This run uses the IHP SG13G2 PDK with a modified .lib file. The gates' delay, capacitance and power values were changed, so the results differ from those of the original IHP SG13G2. The other PDK files (.lef, .gds, wire RC) are unchanged.

**src/rtl/led16_pkg.sv**
```systemverilog
// ---------------------------------------------------------------------------
// led16_pkg
// Shared definitions for the 16-LED pattern controller:
//   - LED_W           : width of the LED image (one bit per LED)
//   - OP_*            : 3-bit command opcodes
//   - ST_*            : FSM state encoding
//   - bar_image()     : bar-graph image for a 5-bit level (clamped to 16)
//   - is_timed()      : 1 for states that advance on the prescaled tick
// ---------------------------------------------------------------------------
package led16_pkg;

    localparam int LED_W = 16;

    // Command opcodes
    localparam logic [2:0] OP_OFF    = 3'b000;
    localparam logic [2:0] OP_STATIC = 3'b001;
    localparam logic [2:0] OP_BLINK  = 3'b010;
    localparam logic [2:0] OP_SCRL_L = 3'b011;
    localparam logic [2:0] OP_SCRL_R = 3'b100;
    localparam logic [2:0] OP_BAR    = 3'b101;
    localparam logic [2:0] OP_XOR    = 3'b110;
    localparam logic [2:0] OP_RSVD   = 3'b111;

    // FSM state encoding
    localparam logic [2:0] ST_OFF       = 3'd0;
    localparam logic [2:0] ST_STATIC    = 3'd1;
    localparam logic [2:0] ST_BLINK_ON  = 3'd2;
    localparam logic [2:0] ST_BLINK_OFF = 3'd3;
    localparam logic [2:0] ST_SCROLL_L  = 3'd4;
    localparam logic [2:0] ST_SCROLL_R  = 3'd5;

    // Bar graph: the lowest lvl LEDs lit; levels above 16 saturate at all-on.
    // The shift is done 17 bits wide so lvl=16 yields 16'hFFFF after the -1.
    function automatic logic [LED_W-1:0] bar_image(input logic [4:0] lvl_raw);
        logic [4:0]  lvl;
        logic [16:0] wide;
        lvl  = (lvl_raw > 5'd16) ? 5'd16 : lvl_raw;
        wide = (17'h1 << lvl) - 17'h1;
        return wide[LED_W-1:0];
    endfunction

    function automatic logic is_timed(input logic [2:0] st);
        return (st == ST_BLINK_ON) || (st == ST_BLINK_OFF) ||
               (st == ST_SCROLL_L) || (st == ST_SCROLL_R);
    endfunction

endpackage

```
**src/rtl/led16_tick_gen.sv**
```systemverilog
// ---------------------------------------------------------------------------
// led16_tick_gen
// Prescaler: counts 0..TICK_DIV-1 while enabled and emits a one-cycle tick
// in the cycle the counter sits at its last value (the wrap cycle).
// Ports:
//   clk   in  1  system clock
//   rst   in  1  synchronous reset, active-high
//   en    in  1  count enable (held value when low)
//   clr   in  1  synchronous clear back to 0 (wins over en)
//   tick  out 1  wrap pulse, only while en=1
// ---------------------------------------------------------------------------
module led16_tick_gen #(
    parameter int TICK_DIV = 50000
) (
    input  logic clk,
    input  logic rst,
    input  logic en,
    input  logic clr,
    output logic tick
);

    localparam int              CNT_W    = $clog2(TICK_DIV);
    localparam logic [CNT_W-1:0] CNT_LAST = CNT_W'(TICK_DIV - 1);

    logic [CNT_W-1:0] cnt_r;

    assign tick = en && (cnt_r == CNT_LAST);

    // Prescale counter with explicit wrap so non-power-of-two dividers work
    always_ff @(posedge clk) begin
        if (rst || clr) begin
            cnt_r <= {CNT_W{1'b0}};
        end else if (en) begin
            cnt_r <= tick ? {CNT_W{1'b0}} : cnt_r + {{(CNT_W-1){1'b0}}, 1'b1};
        end else begin
            cnt_r <= cnt_r;
        end
    end

endmodule

```
**src/rtl/led16_pattern_ctrl.sv**
```systemverilog
// ---------------------------------------------------------------------------
// led16_pattern_ctrl
// Owns the 16-bit LED image for the 4x4 matrix scanner. Commands arrive on a
// valid/ready port; static, blink, scroll-left/right and bar-graph images are
// produced, with time-based modes stepping on a prescaled tick.
// Ports:
//   clk        in  1   system clock
//   rst        in  1   synchronous reset, active-high
//   cmd_valid  in  1   command present
//   cmd_ready  out 1   command can be accepted (1 whenever out of reset)
//   cmd_op     in  3   opcode (OP_* in led16_pkg)
//   cmd_data   in  16  pattern / level operand
//   ledbits    out 16  registered image, bit n = LED n
//   busy       out 1   registered, 1 while blink/scroll is active
// ---------------------------------------------------------------------------
module led16_pattern_ctrl
    import led16_pkg::*;
#(
    parameter int TICK_DIV     = 50000,
    parameter int BLINK_TICKS  = 250,
    parameter int SCROLL_TICKS = 100
) (
    input  logic             clk,
    input  logic             rst,
    input  logic             cmd_valid,
    output logic             cmd_ready,
    input  logic [2:0]       cmd_op,
    input  logic [LED_W-1:0] cmd_data,
    output logic [LED_W-1:0] ledbits,
    output logic             busy
);

    localparam int STEP_MAX = (BLINK_TICKS > SCROLL_TICKS) ? BLINK_TICKS : SCROLL_TICKS;
    localparam int STEP_W   = $clog2(STEP_MAX + 1);

    logic [2:0]       state_r,   state_n;
    logic [LED_W-1:0] pattern_r, pattern_n;
    logic [LED_W-1:0] ledbits_r, ledbits_n;
    logic [STEP_W-1:0] step_cnt_r, step_cnt_n;
    logic [STEP_W-1:0] step_limit_s;
    logic             busy_r;
    logic             ready_r;
    logic             accept_s;
    logic             restart_s;
    logic             timed_s;
    logic             tick_s;
    logic             step_s;

    assign accept_s  = cmd_valid && ready_r;
    // XOR and reserved leave the mode's phase untouched
    assign restart_s = accept_s && (cmd_op != OP_XOR) && (cmd_op != OP_RSVD);
    assign timed_s   = is_timed(state_r);

    assign cmd_ready = ready_r;
    assign ledbits   = ledbits_r;
    assign busy      = busy_r;

    led16_tick_gen #(
        .TICK_DIV (TICK_DIV)
    ) u_tick_gen (
        .clk  (clk),
        .rst  (rst),
        .en   (timed_s),
        .clr  (restart_s),
        .tick (tick_s)
    );

    // Ticks per step for the current mode
    always_comb begin
        case (state_r)
            ST_BLINK_ON, ST_BLINK_OFF: step_limit_s = STEP_W'(BLINK_TICKS - 1);
            ST_SCROLL_L, ST_SCROLL_R:  step_limit_s = STEP_W'(SCROLL_TICKS - 1);
            default:                   step_limit_s = {STEP_W{1'b0}};
        endcase
    end

    assign step_s = tick_s && (step_cnt_r == step_limit_s);

    // Step counter next value
    always_comb begin
        step_cnt_n = step_cnt_r;
        if (restart_s) begin
            step_cnt_n = {STEP_W{1'b0}};
        end else if (tick_s) begin
            step_cnt_n = step_s ? {STEP_W{1'b0}} : step_cnt_r + {{(STEP_W-1){1'b0}}, 1'b1};
        end else begin
            step_cnt_n = step_cnt_r;
        end
    end

    // FSM / image next-state: an accepted command overrides a coincident step
    always_comb begin
        state_n   = state_r;
        pattern_n = pattern_r;
        ledbits_n = ledbits_r;
        if (accept_s) begin
            case (cmd_op)
                OP_OFF: begin
                    state_n   = ST_OFF;
                    ledbits_n = {LED_W{1'b0}};
                end
                OP_STATIC: begin
                    state_n   = ST_STATIC;
                    pattern_n = cmd_data;
                    ledbits_n = cmd_data;
                end
                OP_BLINK: begin
                    state_n   = ST_BLINK_ON;
                    pattern_n = cmd_data;
                    ledbits_n = cmd_data;
                end
                OP_SCRL_L: begin
                    state_n   = ST_SCROLL_L;
                    pattern_n = cmd_data;
                    ledbits_n = cmd_data;
                end
                OP_SCRL_R: begin
                    state_n   = ST_SCROLL_R;
                    pattern_n = cmd_data;
                    ledbits_n = cmd_data;
                end
                OP_BAR: begin
                    state_n   = ST_STATIC;
                    ledbits_n = bar_image(cmd_data[4:0]);
                end
                OP_XOR: begin
                    pattern_n = pattern_r ^ cmd_data;
                    // The dark half of a blink stays dark; the new pattern
                    // shows up on the next ON phase.
                    if (state_r == ST_BLINK_OFF) begin
                        ledbits_n = ledbits_r;
                    end else begin
                        ledbits_n = ledbits_r ^ cmd_data;
                    end
                end
                default: begin
                    state_n = state_r;
                end
            endcase
        end else if (step_s) begin
            case (state_r)
                ST_BLINK_ON: begin
                    state_n   = ST_BLINK_OFF;
                    ledbits_n = {LED_W{1'b0}};
                end
                ST_BLINK_OFF: begin
                    state_n   = ST_BLINK_ON;
                    ledbits_n = pattern_r;
                end
                ST_SCROLL_L: begin
                    pattern_n = {pattern_r[LED_W-2:0], pattern_r[LED_W-1]};
                    ledbits_n = {pattern_r[LED_W-2:0], pattern_r[LED_W-1]};
                end
                ST_SCROLL_R: begin
                    pattern_n = {pattern_r[0], pattern_r[LED_W-1:1]};
                    ledbits_n = {pattern_r[0], pattern_r[LED_W-1:1]};
                end
                default: begin
                    state_n = state_r;
                end
            endcase
        end else begin
            state_n = state_r;
        end
    end

    // State, image, counters and handshake registers
    always_ff @(posedge clk) begin
        if (rst) begin
            state_r    <= ST_OFF;
            pattern_r  <= {LED_W{1'b0}};
            ledbits_r  <= {LED_W{1'b0}};
            step_cnt_r <= {STEP_W{1'b0}};
            busy_r     <= 1'b0;
            ready_r    <= 1'b0;
        end else begin
            state_r    <= state_n;
            pattern_r  <= pattern_n;
            ledbits_r  <= ledbits_n;
            step_cnt_r <= step_cnt_n;
            busy_r     <= is_timed(state_n);
            ready_r    <= 1'b1;
        end
    end

endmodule
```
**config.mk**
```make
export PLATFORM = ihp-sg13g2
export DESIGN_NAME = led16_pattern_ctrl
export DESIGN_NICKNAME = d
export VERILOG_FILES = /design/src/rtl/led16_pkg.sv /design/src/rtl/led16_tick_gen.sv /design/src/rtl/led16_pattern_ctrl.sv
export SDC_FILE = /design/constraint.sdc
export NUM_CORES = 1
export LEC_CHECK = 0
export ABC_AREA = 1
export BUFFER_PORTS_ARGS = -buffer_cell sg13g2_buf_2
export CAP_MARGIN = 10
export CELL_PAD_IN_SITES_DETAIL_PLACEMENT = 1
export CELL_PAD_IN_SITES_GLOBAL_PLACEMENT = 1
export CORE_MARGIN = 18
export CORE_UTILIZATION = 30
export CTS_CLUSTER_SIZE = 5
export DETAILED_ROUTE_END_ITERATION = 7
export LIB_FILES = /design/modified/sg13g2_stdcell_typ_1p20V_25C.lib
export PLACE_DENSITY_LB_ADDON = 0.1
export SETUP_SLACK_MARGIN = 0.05
export SLEW_MARGIN = 40
export SYNTH_ARGS = -nofsm -noshare
export SYNTH_HDL_FRONTEND = slang
export SYNTH_SLANG_ARGS = --single-unit
export TNS_END_PERCENT = 1
```
**constraint.sdc**
```tcl
create_clock -name clk -period 6.26 [get_ports clk]
set_input_delay 1.252 -clock clk [delete_from_list [all_inputs] [get_ports clk]]
set_output_delay 1.252 -clock clk [all_outputs]
set_load 0.05 [all_outputs]
```
**ihp-sg13g2_excerpts/config.mk**
```make
# Some lines of ihp-sg13g2/config.mk
# A value set with ?= is a default, which the design's own settings replace.
export DONT_USE_CELLS += \
sg13g2_lgcp_1 \
sg13g2_sighold \
sg13g2_slgcp_1 \
sg13g2_dfrbp_2
export MIN_ROUTING_LAYER    ?= Metal2
export MAX_ROUTING_LAYER    ?= Metal5
```
**ihp-sg13g2_excerpts/tech.lef**
```lef
# Some lines of ihp-sg13g2/lef/sg13g2_tech.lef
LAYER Metal1
  TYPE ROUTING ;
  DIRECTION HORIZONTAL ;
  PITCH 0.42 ;
  WIDTH 0.16 ;
END Metal1
LAYER Metal2
  TYPE ROUTING ;
  DIRECTION VERTICAL ;
  PITCH 0.48 ;
  WIDTH 0.20 ;
END Metal2
LAYER Metal3
  TYPE ROUTING ;
  DIRECTION HORIZONTAL ;
  PITCH 0.42 ;
  WIDTH 0.20 ;
END Metal3
LAYER Metal4
  TYPE ROUTING ;
  DIRECTION VERTICAL ;
  PITCH 0.48 ;
  WIDTH 0.20 ;
END Metal4
LAYER Metal5
  TYPE ROUTING ;
  DIRECTION HORIZONTAL ;
  PITCH 0.42 ;
  WIDTH 0.20 ;
END Metal5
# Some lines of ihp-sg13g2/lef/sg13g2_stdcell.lef
SITE CoreSite
  CLASS CORE ;
  SIZE 0.48 BY 3.78 ;
END CoreSite
```
**ihp-sg13g2_excerpts/setRC.tcl**
```tcl
# Some lines of ihp-sg13g2/setRC.tcl
# kohm/um and pF/um, for estimates until the routed wires are extracted.
set_layer_rc -layer Metal2 -resistance 2.53519E-03 -capacitance 1.69121E-04
set_layer_rc -layer Metal3 -resistance 1.54329E-03 -capacitance 1.82832E-04
set_layer_rc -layer Metal4 -resistance 6.31424E-04 -capacitance 1.66454E-04
set_layer_rc -layer Metal5 -resistance 6.84051E-04 -capacitance 8.57431E-05
set_wire_rc -signal -resistance 2.07259E-03 -capacitance 1.73072E-04
set_wire_rc -clock -resistance 2.48603E-03 -capacitance 1.44812E-04
```
**ihp-sg13g2_excerpts/modified/cells.lib**
```liberty
/* modified .lib (not the original values) */
/* Excerpt of the modified library that the flow read. It holds, for a selection of cell families,
   the type with the most instances after synthesis of the first run. It also covers part of the
   worst setup path after layout of the first run. Delay tables are given for some arcs of that
   path, cut to the rows and columns near its slews and loads. Where several tables fit an arc's
   edges, the slowest sets its delay; tables that set no delay on this path are left out. The other
   tables are samples, cut to their first index points. Everything else is left out. */
/* /design/modified/sg13g2_stdcell_typ_1p20V_25C.lib (modified) */
library (sg13g2_stdcell_typ_1p20V_25C) {
  delay_model : table_lookup;
  capacitive_load_unit (1,pf);
  leakage_power_unit : "1pW";
  time_unit : "1ns";
  voltage_unit : "1V";
  nom_voltage : 1.2;
  power_lut_template (POWER_7x7ds1) {
    variable_1 : input_transition_time;
    variable_2 : total_output_net_capacitance;
  }
  lu_table_template (TIMING_DELAY_7x7ds1) {
    variable_1 : input_net_transition;
    variable_2 : total_output_net_capacitance;
  }
  power_lut_template (passive_POWER_7x1ds1) {
    variable_1 : input_transition_time;
  }
  cell (sg13g2_a21oi_1) {
    area : 9.072;
    cell_leakage_power : 127.069;
    pin (Y) {
      direction : "output";
      function : "!((A1*A2)+B1)";
      timing () {
        related_pin : "A1";
        timing_sense : negative_unate;
        timing_type : combinational;
        cell_rise (TIMING_DELAY_7x7ds1) {
          index_1 ("0.0186, 0.0966");
          index_2 ("0.001, 0.0234");
          values ( \
            "0.0534776, 0.203721", \
            "0.0828185, 0.240725" \
          );
        }
      }
    }
    pin (A1) {
      direction : "input";
      capacitance : 0.00298378;
      rise_capacitance : 0.00295606;
      fall_capacitance : 0.0030115;
    }
    pin (A2) {
      direction : "input";
      capacitance : 0.003019;
      rise_capacitance : 0.00306486;
      fall_capacitance : 0.00297313;
    }
    pin (B1) {
      direction : "input";
      capacitance : 0.00284951;
      rise_capacitance : 0.00291931;
      fall_capacitance : 0.00277971;
    }
  }
  cell (sg13g2_and2_1) {
    area : 9.072;
    cell_leakage_power : 165.132;
    pin (X) {
      direction : "output";
      function : "(A*B)";
      timing () {
        related_pin : "A";
        timing_sense : positive_unate;
        timing_type : combinational;
        cell_rise (TIMING_DELAY_7x7ds1) {
          index_1 ("0.0186, 0.0966, 0.174");
          index_2 ("0.001, 0.0234");
          values ( \
            "0.0848608, 0.172905", \
            "0.126064, 0.215354", \
            "0.153102, 0.24345" \
          );
        }
      }
    }
    pin (A) {
      direction : "input";
      capacitance : 0.00241543;
      rise_capacitance : 0.00241715;
      fall_capacitance : 0.0024137;
    }
    pin (B) {
      direction : "input";
      capacitance : 0.00240931;
      rise_capacitance : 0.00246002;
      fall_capacitance : 0.0023586;
    }
  }
  cell (sg13g2_buf_1) {
    area : 7.2576;
    cell_leakage_power : 134.587;
    pin (X) {
      direction : "output";
      function : "A";
    }
    pin (A) {
      direction : "input";
      capacitance : 0.00282924;
      rise_capacitance : 0.00286591;
      fall_capacitance : 0.00279256;
    }
  }
  cell (sg13g2_buf_2) {
    area : 9.072;
    pin (X) {
      direction : "output";
      function : "A";
      timing () {
        related_pin : "A";
        timing_sense : positive_unate;
        timing_type : combinational;
        cell_fall (TIMING_DELAY_7x7ds1) {
          index_1 ("0.0186, 0.0966, 0.174");
          index_2 ("0.001, 0.0468");
          values ( \
            "0.103171, 0.20714", \
            "0.164486, 0.270652", \
            "0.204798, 0.314183" \
          );
        }
      }
    }
    pin (A) {
      direction : "input";
      capacitance : 0.00327407;
      rise_capacitance : 0.00332875;
      fall_capacitance : 0.0032194;
    }
  }
  cell (sg13g2_dfrbpq_1) {
    area : 48.9888;
    cell_leakage_power : 735.143;
    pin (Q) {
      direction : "output";
      function : "IQ";
      timing () {
        related_pin : "CLK";
        timing_sense : non_unate;
        timing_type : rising_edge;
        cell_rise (TIMING_DELAY_7x7ds1) {
          index_1 ("0.0186, 0.0966");
          index_2 ("0.001, 0.0234, 0.039");
          values ( \
            "0.203206, 0.288023, 0.344334", \
            "0.252048, 0.337613, 0.394074" \
          );
        }
      }
    }
    pin (CLK) {
      direction : "input";
      capacitance : 0.00340671;
      rise_capacitance : 0.0036523;
      fall_capacitance : 0.00312018;
      internal_power () {
        rise_power (passive_POWER_7x1ds1) {
          index_1 ("0.0186, 0.0966");
          values ( \
            "0.010384, 0.0100209" \
          );
        }
      }
    }
    pin (D) {
      direction : "input";
      capacitance : 0.00174613;
      rise_capacitance : 0.00173372;
      fall_capacitance : 0.00175856;
    }
    pin (RESET_B) {
      direction : "input";
      capacitance : 0.00625659;
      rise_capacitance : 0.00626881;
      fall_capacitance : 0.00624641;
    }
    ff (IQ,IQN) {
      clear : "RESET_B'";
      clocked_on : "CLK";
      next_state : "D";
    }
  }
  cell (sg13g2_inv_1) {
    area : 5.4432;
    cell_leakage_power : 80.0141;
    pin (Y) {
      direction : "output";
      function : "!(A)";
    }
    pin (A) {
      direction : "input";
      capacitance : 0.0026954;
      rise_capacitance : 0.00274405;
      fall_capacitance : 0.00264677;
    }
  }
  cell (sg13g2_inv_2) {
    area : 7.2576;
    pin (Y) {
      direction : "output";
      function : "!(A)";
      timing () {
        related_pin : "A";
        timing_sense : negative_unate;
        timing_type : combinational;
        cell_rise (TIMING_DELAY_7x7ds1) {
          index_1 ("0.0186, 0.0966");
          index_2 ("0.001, 0.0468");
          values ( \
            "0.0318296, 0.150058", \
            "0.059921, 0.225554" \
          );
        }
      }
    }
    pin (A) {
      direction : "input";
      capacitance : 0.00533439;
      rise_capacitance : 0.00542982;
      fall_capacitance : 0.00523895;
    }
  }
  cell (sg13g2_nand2_1) {
    area : 7.2576;
    cell_leakage_power : 69.8712;
    pin (Y) {
      direction : "output";
      function : "!(A*B)";
      timing () {
        related_pin : "A";
        timing_sense : negative_unate;
        timing_type : combinational;
        cell_fall (TIMING_DELAY_7x7ds1) {
          index_1 ("0.0966, 0.174");
          index_2 ("0.001, 0.0234");
          values ( \
            "0.0968641, 0.303046", \
            "0.120364, 0.368192" \
          );
        }
      }
    }
    pin (A) {
      direction : "input";
      capacitance : 0.00352083;
      rise_capacitance : 0.00357172;
      fall_capacitance : 0.00346995;
    }
    pin (B) {
      direction : "input";
      capacitance : 0.00363331;
      rise_capacitance : 0.00377716;
      fall_capacitance : 0.00348944;
    }
  }
  cell (sg13g2_nor2_1) {
    area : 7.2576;
    cell_leakage_power : 101.167;
    pin (Y) {
      direction : "output";
      function : "!(A+B)";
      timing () {
        related_pin : "B";
        timing_sense : negative_unate;
        timing_type : combinational;
        cell_rise (TIMING_DELAY_7x7ds1) {
          index_1 ("0.0966, 0.174");
          index_2 ("0.001, 0.0234, 0.039");
          values ( \
            "0.0833952, 0.290559, 0.419535", \
            "0.101064, 0.338122, 0.468938" \
          );
        }
      }
      internal_power () {
        related_pin : "B";
        rise_power (POWER_7x7ds1) {
          index_1 ("0.0186, 0.0966");
          index_2 ("0.001, 0.0234, 0.039");
          values ( \
            "0.00240467, 0.00285444, 0.00285714", \
            "0.00231487, 0.00258177, 0.00262" \
          );
        }
      }
    }
    pin (A) {
      direction : "input";
      capacitance : 0.00276702;
      rise_capacitance : 0.00274108;
      fall_capacitance : 0.00279295;
    }
    pin (B) {
      direction : "input";
      capacitance : 0.00265634;
      rise_capacitance : 0.00272342;
      fall_capacitance : 0.00258926;
    }
  }
  cell (sg13g2_o21ai_1) {
    area : 9.072;
    cell_leakage_power : 113.976;
    pin (Y) {
      direction : "output";
      function : "!((A1+A2)*B1)";
      timing () {
        related_pin : "B1";
        timing_sense : negative_unate;
        timing_type : combinational;
        when : "(!A1 * A2)";
        cell_fall (TIMING_DELAY_7x7ds1) {
          index_1 ("0.0966, 0.174, 0.3294");
          index_2 ("0.001, 0.0234, 0.039");
          values ( \
            "0.0559374, 0.179746, 0.250848", \
            "0.0679686, 0.216537, 0.292462", \
            "0.0833616, 0.27327, 0.36218" \
          );
        }
      }
      internal_power () {
        related_pin : "B1";
        rise_power (POWER_7x7ds1) {
          index_1 ("0.0186, 0.0966");
          index_2 ("0.001, 0.0234");
          values ( \
            "0.00264099, 0.00344187", \
            "0.00240182, 0.0030738" \
          );
        }
      }
    }
    pin (A1) {
      direction : "input";
      capacitance : 0.00310183;
      rise_capacitance : 0.00318705;
      fall_capacitance : 0.00301661;
    }
    pin (A2) {
      direction : "input";
      capacitance : 0.00307335;
      rise_capacitance : 0.00324534;
      fall_capacitance : 0.00290137;
    }
    pin (B1) {
      direction : "input";
      capacitance : 0.00295286;
      rise_capacitance : 0.00303565;
      fall_capacitance : 0.00287007;
    }
  }
  cell (sg13g2_or3_1) {
    area : 12.7008;
    cell_leakage_power : 107.292;
    pin (X) {
      direction : "output";
      function : "(A+B+C)";
      timing () {
        related_pin : "A";
        timing_sense : positive_unate;
        timing_type : combinational;
        cell_rise (TIMING_DELAY_7x7ds1) {
          index_1 ("0.0186, 0.0966, 0.174");
          index_2 ("0.001, 0.0234, 0.039");
          values ( \
            "0.0697209, 0.142773, 0.18998", \
            "0.113877, 0.187355, 0.234519", \
            "0.143898, 0.218555, 0.265678" \
          );
        }
      }
    }
    pin (A) {
      direction : "input";
      capacitance : 0.00272394;
      rise_capacitance : 0.00273505;
      fall_capacitance : 0.00271284;
    }
    pin (B) {
      direction : "input";
      capacitance : 0.00265401;
      rise_capacitance : 0.0026926;
      fall_capacitance : 0.00261542;
    }
    pin (C) {
      direction : "input";
      capacitance : 0.00252323;
      rise_capacitance : 0.00262436;
      fall_capacitance : 0.00242212;
    }
  }
  cell (sg13g2_tiehi) {
    area : 7.2576;
    cell_leakage_power : 90.5831;
    pin (L_HI) {
      direction : "output";
      function : "1";
    }
  }
  cell (sg13g2_xnor2_1) {
    area : 14.5152;
    cell_leakage_power : 192.819;
    pin (Y) {
      direction : "output";
      function : "!(A^B)";
      timing () {
        related_pin : "A";
        timing_sense : non_unate;
        timing_type : combinational;
        cell_rise (TIMING_DELAY_7x7ds1) {
          index_1 ("0.0186, 0.0966");
          index_2 ("0.001, 0.0234, 0.039");
          values ( \
            "0.0826821, 0.283351, 0.420047", \
            "0.124545, 0.332246, 0.469496" \
          );
        }
      }
    }
    pin (A) {
      direction : "input";
      capacitance : 0.00500339;
      rise_capacitance : 0.00503293;
      fall_capacitance : 0.00497385;
    }
    pin (B) {
      direction : "input";
      capacitance : 0.0045286;
      rise_capacitance : 0.00454755;
      fall_capacitance : 0.00450964;
    }
  }
}
```
Results with the modified .lib:
# [Cells and area after synthesis of the first run, for the excerpt's cell types]
[synth_cells_by_type] cell="nor2_1" count=116 total_area_um2=841.9
[synth_cells_by_type] cell="o21ai_1" count=86 total_area_um2=780.2
[synth_cells_by_type] cell="inv_1" count=79 total_area_um2=430.0
[synth_cells_by_type] cell="a21oi_1" count=77 total_area_um2=698.5
[synth_cells_by_type] cell="dfrbpq_1" count=61 total_area_um2=2988.3
[synth_cells_by_type] cell="nand2_1" count=35 total_area_um2=254.0
[synth_cells_by_type] cell="buf_1" count=26 total_area_um2=188.7
[synth_cells_by_type] cell="and2_1" count=8 total_area_um2=72.6
[synth_cells_by_type] cell="xnor2_1" count=3 total_area_um2=43.5
[synth_cells_by_type] cell="inv_2" count=3 total_area_um2=21.8
[synth_cells_by_type] cell="or3_1" count=2 total_area_um2=25.4
[synth_cells_by_type] cell="buf_2" count=2 total_area_um2=18.1
[synth_cells_by_type] cell="tiehi" count=1 total_area_um2=7.3
[synth_cells_by_type] cell="other types (22)" count=125 total_area_um2=1424.9
[synth_cells_by_type] cell="total" count=624 total_area_um2=7795.3

# [Slew, load and delay along the final worst setup path of the first run]
# With extracted wires. A load is pins plus wire; the timer also models wire resistance, so a delay can differ from the table's value at that load.
[layout_path_start] path_type="input to register" input_arrival_ns=1.2520
[layout_arcs] cell="buf_2" arc="A -> X" edge_in_out="fall -> fall" input_wire_delay_ns=0.0000 input_slew_ns=0.0001 output_load_pF=0.0104 arc_delay_ns=0.1098 out_arrival_ns=1.3619
[layout_arcs] cell="inv_2" arc="A -> Y" edge_in_out="fall -> rise" input_wire_delay_ns=0.0001 input_slew_ns=0.0470 output_load_pF=0.0221 arc_delay_ns=0.1044 out_arrival_ns=1.4663
[layout_arcs] cell="nand2_1" arc="A -> Y" edge_in_out="rise -> fall" input_wire_delay_ns=0.0002 input_slew_ns=0.0982 output_load_pF=0.0077 arc_delay_ns=0.1593 out_arrival_ns=1.6258
[layout_arcs] cell="nor2_1" arc="B -> Y" edge_in_out="fall -> rise" input_wire_delay_ns=0.0001 input_slew_ns=0.1209 output_load_pF=0.0251 arc_delay_ns=0.3195 out_arrival_ns=1.9453
[layout_arcs] cell="o21ai_1" arc="B1 -> Y" edge_in_out="rise -> fall" input_wire_delay_ns=0.0008 input_slew_ns=0.3183 output_load_pF=0.0060 arc_delay_ns=0.1238 out_arrival_ns=2.0699
[layout_arcs] cell="nor2_1" arc="B -> Y" edge_in_out="fall -> rise" input_wire_delay_ns=0.0000 input_slew_ns=0.1022 output_load_pF=0.0117 arc_delay_ns=0.1844 out_arrival_ns=2.2543
[layout_arcs] cell="o21ai_1" arc="B1 -> Y" edge_in_out="rise -> fall" input_wire_delay_ns=0.0001 input_slew_ns=0.1728 output_load_pF=0.0148 arc_delay_ns=0.1592 out_arrival_ns=2.4136
[layout_arcs] cell="nor4_2" arc="D -> Y" edge_in_out="fall -> rise" input_wire_delay_ns=0.0002 input_slew_ns=0.1399 output_load_pF=0.0113 arc_delay_ns=0.2291 out_arrival_ns=2.6428
[layout_arcs] cell="o21ai_1" arc="B1 -> Y" edge_in_out="rise -> fall" input_wire_delay_ns=0.0001 input_slew_ns=0.2316 output_load_pF=0.0284 arc_delay_ns=0.2628 out_arrival_ns=2.9057
[layout_arcs] cell="nor4_2" arc="D -> Y" edge_in_out="fall -> rise" input_wire_delay_ns=0.0008 input_slew_ns=0.2188 output_load_pF=0.0093 arc_delay_ns=0.2369 out_arrival_ns=3.1434
[layout_arcs] cell="o21ai_1" arc="B1 -> Y" edge_in_out="rise -> fall" input_wire_delay_ns=0.0001 input_slew_ns=0.2317 output_load_pF=0.0275 arc_delay_ns=0.2587 out_arrival_ns=3.4022
[layout_arcs] cell="nor3_1" arc="C -> Y" edge_in_out="fall -> rise" input_wire_delay_ns=0.0004 input_slew_ns=0.2139 output_load_pF=0.0067 arc_delay_ns=0.2293 out_arrival_ns=3.6319
[layout_arcs] cell="o21ai_1" arc="A2 -> Y" edge_in_out="rise -> fall" input_wire_delay_ns=0.0001 input_slew_ns=0.2056 output_load_pF=0.0054 arc_delay_ns=0.1128 out_arrival_ns=3.7448
[layout_arcs] cell="a21oi_1" arc="A1 -> Y" edge_in_out="fall -> rise" input_wire_delay_ns=0.0000 input_slew_ns=0.0680 output_load_pF=0.0041 arc_delay_ns=0.0935 out_arrival_ns=3.8384
[layout_capture] arrival_time_ns=3.8384 t_required_ns=6.7014 setup_slack_ns=2.8631

Results with the modified .lib:
==> results of run 1 <==
==> synthesized netlist by cell type (3+ instances only) <==
| master | number | share of area, % |
|---|---|---|
| a21oi_1 | 77 | 9.0 |
| inv_1 | 79 | 5.5 |
| nor2_1 | 116 | 11 |
| a221oi_1 | 6 | 1.1 |
| nor4_1 | 5 | 0.70 |
| nor3_2 | 4 | 0.84 |
| a21o_1 | 7 | 1.1 |
| inv_4 | 3 | 0.42 |
| nand2b_1 | 4 | 0.47 |
| xor2_1 | 3 | 0.56 |
| o21ai_1 | 86 | 10 |
| a22oi_1 | 31 | 4.3 |
| buf_1 | 26 | 2.4 |
| nor3_1 | 25 | 2.9 |
| nor2b_1 | 3 | 0.35 |
| nor2_2 | 7 | 0.98 |
| nand2_1 | 35 | 3.3 |
| and2_1 | 8 | 0.93 |
| dfrbpq_1 | 61 | 38 |
| nand4_1 | 5 | 0.70 |
| xnor2_1 | 3 | 0.56 |
| nand3_1 | 5 | 0.58 |
| inv_2 | 3 | 0.28 |
| nand2_2 | 4 | 0.56 |
==> state kept, by name, summed over array words and instances (netlist names) <==
| name | flops |
|---|---|
| u_tick_gen.cnt_r | 16 |
| state_r | 3 |
| busy | 1 |
| cmd_ready | 1 |
| step_cnt_r | 8 |
| ledbits | 16 |
| pattern_r | 16 |
==> cell usage in the layout, fill, tap and decap left out <==
cell | netlist | final
a21o_1 | 7 | 7
a21oi_1 | 77 | 77
a21oi_2 | 2 | 2
a221oi_1 | 6 | 6
a22oi_1 | 31 | 31
and2_1 | 8 | 8
and3_1 | 1 | 1
buf_1 | 26 | 38
buf_16 | 0 | 16
buf_2 | 2 | 42
buf_8 | 2 | 1
dfrbpq_1 | 61 | 61
inv_1 | 79 | 79
inv_2 | 3 | 3
inv_4 | 3 | 3
nand2_1 | 35 | 35
nand2_2 | 4 | 4
nand2b_1 | 4 | 4
nand3_1 | 5 | 5
nand3b_1 | 1 | 1
nand4_1 | 5 | 5
nor2_1 | 116 | 116
nor2_2 | 7 | 7
nor2b_1 | 3 | 3
nor3_1 | 25 | 25
nor3_2 | 4 | 4
nor4_1 | 5 | 5
nor4_2 | 2 | 2
o21ai_1 | 86 | 86
or2_1 | 2 | 2
or3_1 | 2 | 2
or4_1 | 1 | 1
tiehi | 1 | 61
xnor2_1 | 3 | 3
xor2_1 | 3 | 3
==> layer usage <==
metal | global-route usage (%) | share of wire, %
Metal5 | 0 | 0
Metal2 | 17.9 | 56
Metal4 | 0.0571 | 1.4
Metal3 | 10.4 | 42
==> final timing paths <==
kind	end	slack, ps	cells after the start
min reg2reg	step_cnt_r[5]	410	2
max reg2reg	ledbits[11]	3060	11
max	ledbits[14]	2860	14
min	step_cnt_r[5]	410	2
==> through the flow <==
step	power (W)	cell area, um^2	setup WS [ps]	hold WS [ps]	util [%]
2_1_floorplan	0.000613	8230	3220	358	-
3_3_place_gp	0.000653	8580	2380	381	33.6
3_5_place_dp	0.000655	8580	2310	392	33.6
4_1_cts	0.00130	9360	2930	414	36.6
5_1_grt	0.00134	9360	2510	452	36.6
6_report	0.00129	9360	2860	407	36.6
==> cell families after synthesis <==
family	Yosys count
XOR/XNOR	6
buffers and inverters	117
flip-flops	61
other	1
AO/OA/AOI/OAI	209
AND/OR/NAND/NOR	230
==> worst reg2reg max path: stages (launching register included) <==
cell      delay (ps)
dfrbpq_1         250
inv_1            170
nand4_1          250
nor3_1           320
nand4_1          470
nor2_2           330
a21oi_2          230
inv_2            170
buf_1            330
buf_1            330
o21ai_1          100
nor2_1           100
==> cell type report <==
class	instances	area, um^2	area share [%]
clock buffers	20	777	8.30
inverters	85	484	5.18
multi-input cells	445	4030	43.1
flip-flops and latches	61	2990	31.9
tie cells	61	443	4.73
repair buffers	77	630	6.73
==> power groups by stage <==
stage	Clock, W	Combinational (W)	Sequential (W)
floorplan	0	0.0000716	0.000541
global placement	0	0.000122	0.000531
detailed placement	0	0.000123	0.000531
CTS	0.000656	0.000124	0.000522
global route	0.000675	0.000137	0.000523
finish	0.000645	0.000123	0.000522
==> qor.csv, run 1 <==
stage;metric;value;unit
outcome;status;finished, violations left;
outcome;failing checks;max-fanout violations;
clock_network;# hold bufs at CTS;0;
floorplan;die height;197;um
route;drt total wl;19500;um
global_route;largest net degree at the start of global routing;17;
critical_path;CP Class;input pin to flip-flop;
global_route;GRT Util Overall;6.88;%
critical_path;Slowest-stage cell, CP;nor2_1;
yosys;XOR/XNOR Fraction of Synth Area;1.12;%
route;DRC viols;0;
yosys;multiplexer share of the synthesized area;0;%
power_and_ir_drop;Worst VDD drop;2480;uV
layout;ANT cells;0;
power_and_ir_drop;switching share of power;21.4;%
global_route;number of global-route vias before repair;4692;
clock_network;Post-CTS Resized;0;
global_route;initial antenna violation count;0;
layout;nets@finish;770;
power_and_ir_drop;combinational share of power;9.5;%
clock_network;clock root cell;buf_8;
critical_path;delay-heaviest family, CP;simple AND/OR/NAND/NOR gates;
critical_path;CP arrival;3840;ps
sta;Fin Clk Skew;8.40;ps
placed_design;Placed Instances;729;
critical_path;delay of the slowest critical-path stage;320;ps
yosys;Seq/Total Area, Yosys;38.3;%
floorplan;Die X;197;um
power_and_ir_drop;Clk network pwr share;50.0;%
clock_network;H-tree depth;4;
yosys;Yosys cell types;35;
layout;Filler Cells Inserted;1962;
clock_network;CTS tree;built;
critical_path;Critical Path End Type;flip-flop;
critical_path;r2r startpoint;u_tick_gen.cnt_r[10];
sta;crit path time final;3400;ps
sta;Least-Margin Pin Slew;478;ps
critical_path;WP data required;6700;ps
sta;fmax;294;MHz
yosys;Post-synth top flop;dfrbpq_1;
floorplan;# rows;42;
power_and_ir_drop;Internal Power;0.00101;W
placed_design;IO Port Bufs;39;
global_route;first-pass GRT wire length;30800;um
sta;max-fanout violation count;1;
sta;Setup TNS Final;0;ps
route;Antenna Nets Post-Route;0;
critical_path;crit-path most repeated cell;o21ai_1;
sta;slew margin rel.;80.9;%
yosys;FF+latch count, synth;61;
clock_network;latest clock arrival within the worst-skew pair;610;ps
power_and_ir_drop;switching pwr;0.000276;W
layout;Post-Layout Cell Count;749;
route;routed wl Metal4;278;um
critical_path;Crit Path Max Fanout;5;
sta;Slew Limit Fails;0;
route;Metal2 wire length;11000;um
layout;Area Overhead vs Synth;20.0;%
critical_path;Crit path buffers/inverters;2;
critical_path;CP Launch Type;input pin;
sta;RSZ-0062 raised after global routing;no;
floorplan;io pins;40;
yosys;largest family of logic cells by synthesized area;compound AO/OA/AOI/OAI gates;
worst_hold_path;HP Start;step_cnt_r[5];
power_and_ir_drop;Cell Pwr Density;138;mW/mm^2
route;WL Metal3;8230;um
floorplan;well tap count;0;
critical_path;CP Cell Sequence;buf_2 -> inv_2 -> nand2_1 -> nor2_1 -> o21ai_1 -> nor2_1 -> o21ai_1 -> nor4_2 -> o21ai_1 -> nor4_2 -> o21ai_1 -> nor3_1 -> o21ai_1 -> a21oi_1;
route;via total after detailed routing;4447;
floorplan;initial core utilization;30.5;%
yosys;Synth Cell Area;0.00780;mm^2
yosys;simple-gate share of the synthesized area;24.7;%
floorplan;die area;0.0389;mm^2
yosys;Ys Warns;1;
clock_network;Max clock buf depth;2;
placed_design;routability cong.;0.479;
worst_hold_path;Hold Path Class;flip-flop to flip-flop;
route;routed len/inst;26.0;um
clock_network;TritonCTS Sinks;61;
clock_network;Clock transition at path regs;60;ps
yosys;Compound-Gate Fraction of Synth Area;25.9;%
sta;Final Cycle Share;54.3;%
placed_design;post-detail-place hpwl;15700;um
power_and_ir_drop;Pleak;1470;nW
yosys;Mapped Cells;624;
route;1st-pass router iterations;5;
power_and_ir_drop;Seq pwr share;40.5;%
global_route;grt ovf;0;
critical_path;Worst setup startpoint;cmd_op[1];
run;Max Cap Violations;0;
sta;Final setup viols;0;
layout;share of layout cells above drive strength 1;11.2;%
clock_network;number of CTS-inserted buffers;17;
sta;Hold Violations, Final;0;
route;vias per cell;5.94;
route;DRT iter0 DRCs;184;
yosys;Mapped Avg Cell Area;12.5;um^2
floorplan;Core ar.;0.0255;mm^2
clock_network;setup repair bufs after CTS;0;
Note: power is estimated with default switching activity, not from simulation.
==> inputs of run 2 (changes only) <==
Settings changed: ABC_AREA 1 to 0.
Clock period 6.26 ns to 3.4 ns, I/O delays scaled along.
Results with the modified .lib:
==> qor.csv, run 2 <==
stage;metric;value;unit
outcome;status;finished, violations left;
outcome;failing checks;max-fanout violations;
sta;Final setup viols;0;
sta;Fin Clk Skew;12.6;ps
global_route;number of global-route vias before repair;4987;
route;routed len/inst;30.4;um
yosys;synth cell count leaders;a21oi_1, dfrbpq_1, mux2_1;
layout;Area Overhead vs Synth;16.8;%
critical_path;delay of the slowest critical-path stage;500;ps
layout;ANT cells;0;
yosys;Mapped Avg Cell Area;14.7;um^2
layout;share of layout cells above drive strength 1;9.62;%
route;via total after detailed routing;4492;
critical_path;Crit Path Max Fanout;8;
route;DRT iter0 DRCs;251;
layout;commonest non-fill, non-tap cells in the layout;a21oi_1, dfrbpq_1, tiehi;
sta;RSZ-0062 raised after global routing;no;
yosys;Seq/Total Area, Yosys;34.3;%
critical_path;Slowest-stage cell, CP;nor4_2;
global_route;grt ovf;0;
floorplan;well tap count;0;
sta;Least-Margin Pin Slew;739;ps
sta;max-fanout violation count;1;
sta;fmax;368;MHz
global_route;GRT Util Overall;7.12;%
yosys;most common cell in the synthesized netlist;a21oi_1;
yosys;FF+latch count, synth;61;
layout;nets@finish;738;
run;Max Cap Violations;0;
critical_path;WP data required;3850;ps
placed_design;routability cong.;0.451;
layout;leading cell type in the layout, fill and taps excluded;a21oi_1;
sta;Setup TNS Final;0;ps
floorplan;initial core utilization;30.9;%
sta;Slew Limit Fails;0;
sta;Hold Violations, Final;0;
clock_network;TritonCTS Sinks;61;
critical_path;CP Class;flip-flop to flip-flop;
clock_network;H-tree depth;4;
power_and_ir_drop;Pleak;1680;nW
clock_network;Clock transition at path regs;60;ps
clock_network;Post-CTS Resized;0;
critical_path;Critical Path End Type;flip-flop;
clock_network;# hold bufs at CTS;0;
yosys;Ys Warns;1;
global_route;initial antenna violation count;0;
floorplan;die height;206;um
yosys;Yosys cell types;33;
yosys;Synth Cell Area;0.00872;mm^2
global_route;first-pass GRT wire length;34200;um
clock_network;latest clock arrival within the worst-skew pair;610;ps
global_route;largest net degree at the start of global routing;17;
clock_network;setup repair bufs after CTS;0;
power_and_ir_drop;Worst VDD drop;2310;uV
worst_hold_path;Hold Path Class;input pin to flip-flop;
clock_network;number of CTS-inserted buffers;17;
route;vias per cell;6.26;
critical_path;CP arrival;3160;ps
sta;worst hold margin;457;ps
critical_path;CP Launch Type;flip-flop;
yosys;Mapped Cells;594;
yosys;Synth top area share;34.3;%
clock_network;Max clock buf depth;2;
critical_path;CP Cell Sequence;nor4_2 -> nand4_1 -> nor4_2 -> a22oi_1 -> buf_1 -> mux2_1;
clock_network;CTS tree;built;
route;DRC viols;0;
clock_network;clock root cell;buf_8;
yosys;largest area contributor in the netlist;dfrbpq_1;
route;1st-pass router iterations;4;
power_and_ir_drop;Cell Pwr Density;229;mW/mm^2
floorplan;Die X;206;um
sta;slew margin rel.;70.5;%
floorplan;# rows;44;
sta;crit path time final;2720;ps
critical_path;crit-path most repeated cell;nor4_2;
sta;Final Cycle Share;79.9;%
floorplan;Core ar.;0.0283;mm^2
floorplan;io pins;40;
floorplan;die area;0.0426;mm^2
route;Antenna Nets Post-Route;0;
placed_design;post-detail-place hpwl;16900;um
yosys;Post-synth top flop;dfrbpq_1;
yosys;top cells by area, synth;dfrbpq_1, mux2_1, a21oi_1;
placed_design;IO Port Bufs;39;
route;drt total wl;21800;um
layout;Filler Cells Inserted;2077;
==> run 2: cell count changes after synthesis, sizes merged, moves of 23 or more <==
| cell | change |
|---|---|
| a221oi | +23 |
| nand2 | -23 |
| inv | -59 |
| nor2 | -71 |
| nor2b | +25 |
| o21ai | -40 |
| mux2 | +54 |
| xnor2 | +30 |
| buf | +26 |
==> run 2: final timing paths <==
kind / from / to / slack (ps) / cells after the start
setup reg to reg: u_tick_gen.cnt_r[11] / pattern_r[5] / 680 / 6
hold / removal: cmd_valid / state_r[0] / 460 / 3
setup / recovery: u_tick_gen.cnt_r[11] / pattern_r[5] / 680 / 6
hold reg to reg: u_tick_gen.cnt_r[0] / u_tick_gen.cnt_r[0] / 470 / 2
==> run 2: final cells by class <==
cell class | count | area (um^2) | share of cell area [%]
timing repair buffer | 101 | 811 | 7.96
sequential | 61 | 2990 | 29.3
clock buffer | 20 | 777 | 7.62
multi-input combinational | 448 | 5030 | 49.3
tie | 61 | 443 | 4.35
inverter | 26 | 142 | 1.39
==> run 2: critical path, delay by kind of cell (launching register included) <==
| family | cells | cell delay, ps |
|---|---|---|
| and+or+nand+nor | 3 | 1100 |
| buffers and inverters | 1 | 480 |
| AOI/OAI and AO/OA | 1 | 380 |
| DFF | 1 | 310 |
| muxes | 1 | 270 |
==> run 2: kinds of logic (layout without fill, tap and decap cells) <==
family                    count (synthesis)  after routing  share of synthesized area [%]
AOI/OAI and AO/OA                       167            167                           19.9
buffers and inverters                    84            147                           8.01
and+or+nand+nor                         185            185                           19.5
xor gates and xnor gates                 42             42                           6.99
muxes                                    54             54                           11.2
DFF                                      61             61                           34.3
other                                     1             61                         0.0832
==> run 2: per-layer routing <==
layer / wire length [um] / vias up / track usage, %
Metal2: 10800 / 2093 / 16.3
Metal3: 10500 / 58 / 12.3
Metal4: 473 / 2 / 0.314
Metal5: 15 / - / 0
Metal1: - / 2339 / -
==> run 2: where the power goes <==
group / total, W / switching, W / internal [W]
registers: 0.000934 / 0.0000127 / 0.000921
logic: 0.000206 / 0.000124 / 0.0000814
clock network: 0.00119 / 0.000339 / 0.000850
==> run 2: per-stage QoR <==
step,utilization [%],cell area (um^2),power [W],cells,worst slack (ps)
after floorplan,-,9160,0.00110,654,1090
after global placement,33.3,9410,0.00116,697,542
after detailed placement,33.3,9410,0.00116,697,530
after CTS,36.0,10200,0.00235,717,591
after global routing,36.0,10200,0.00241,717,365
final,36.0,10200,0.00233,717,683
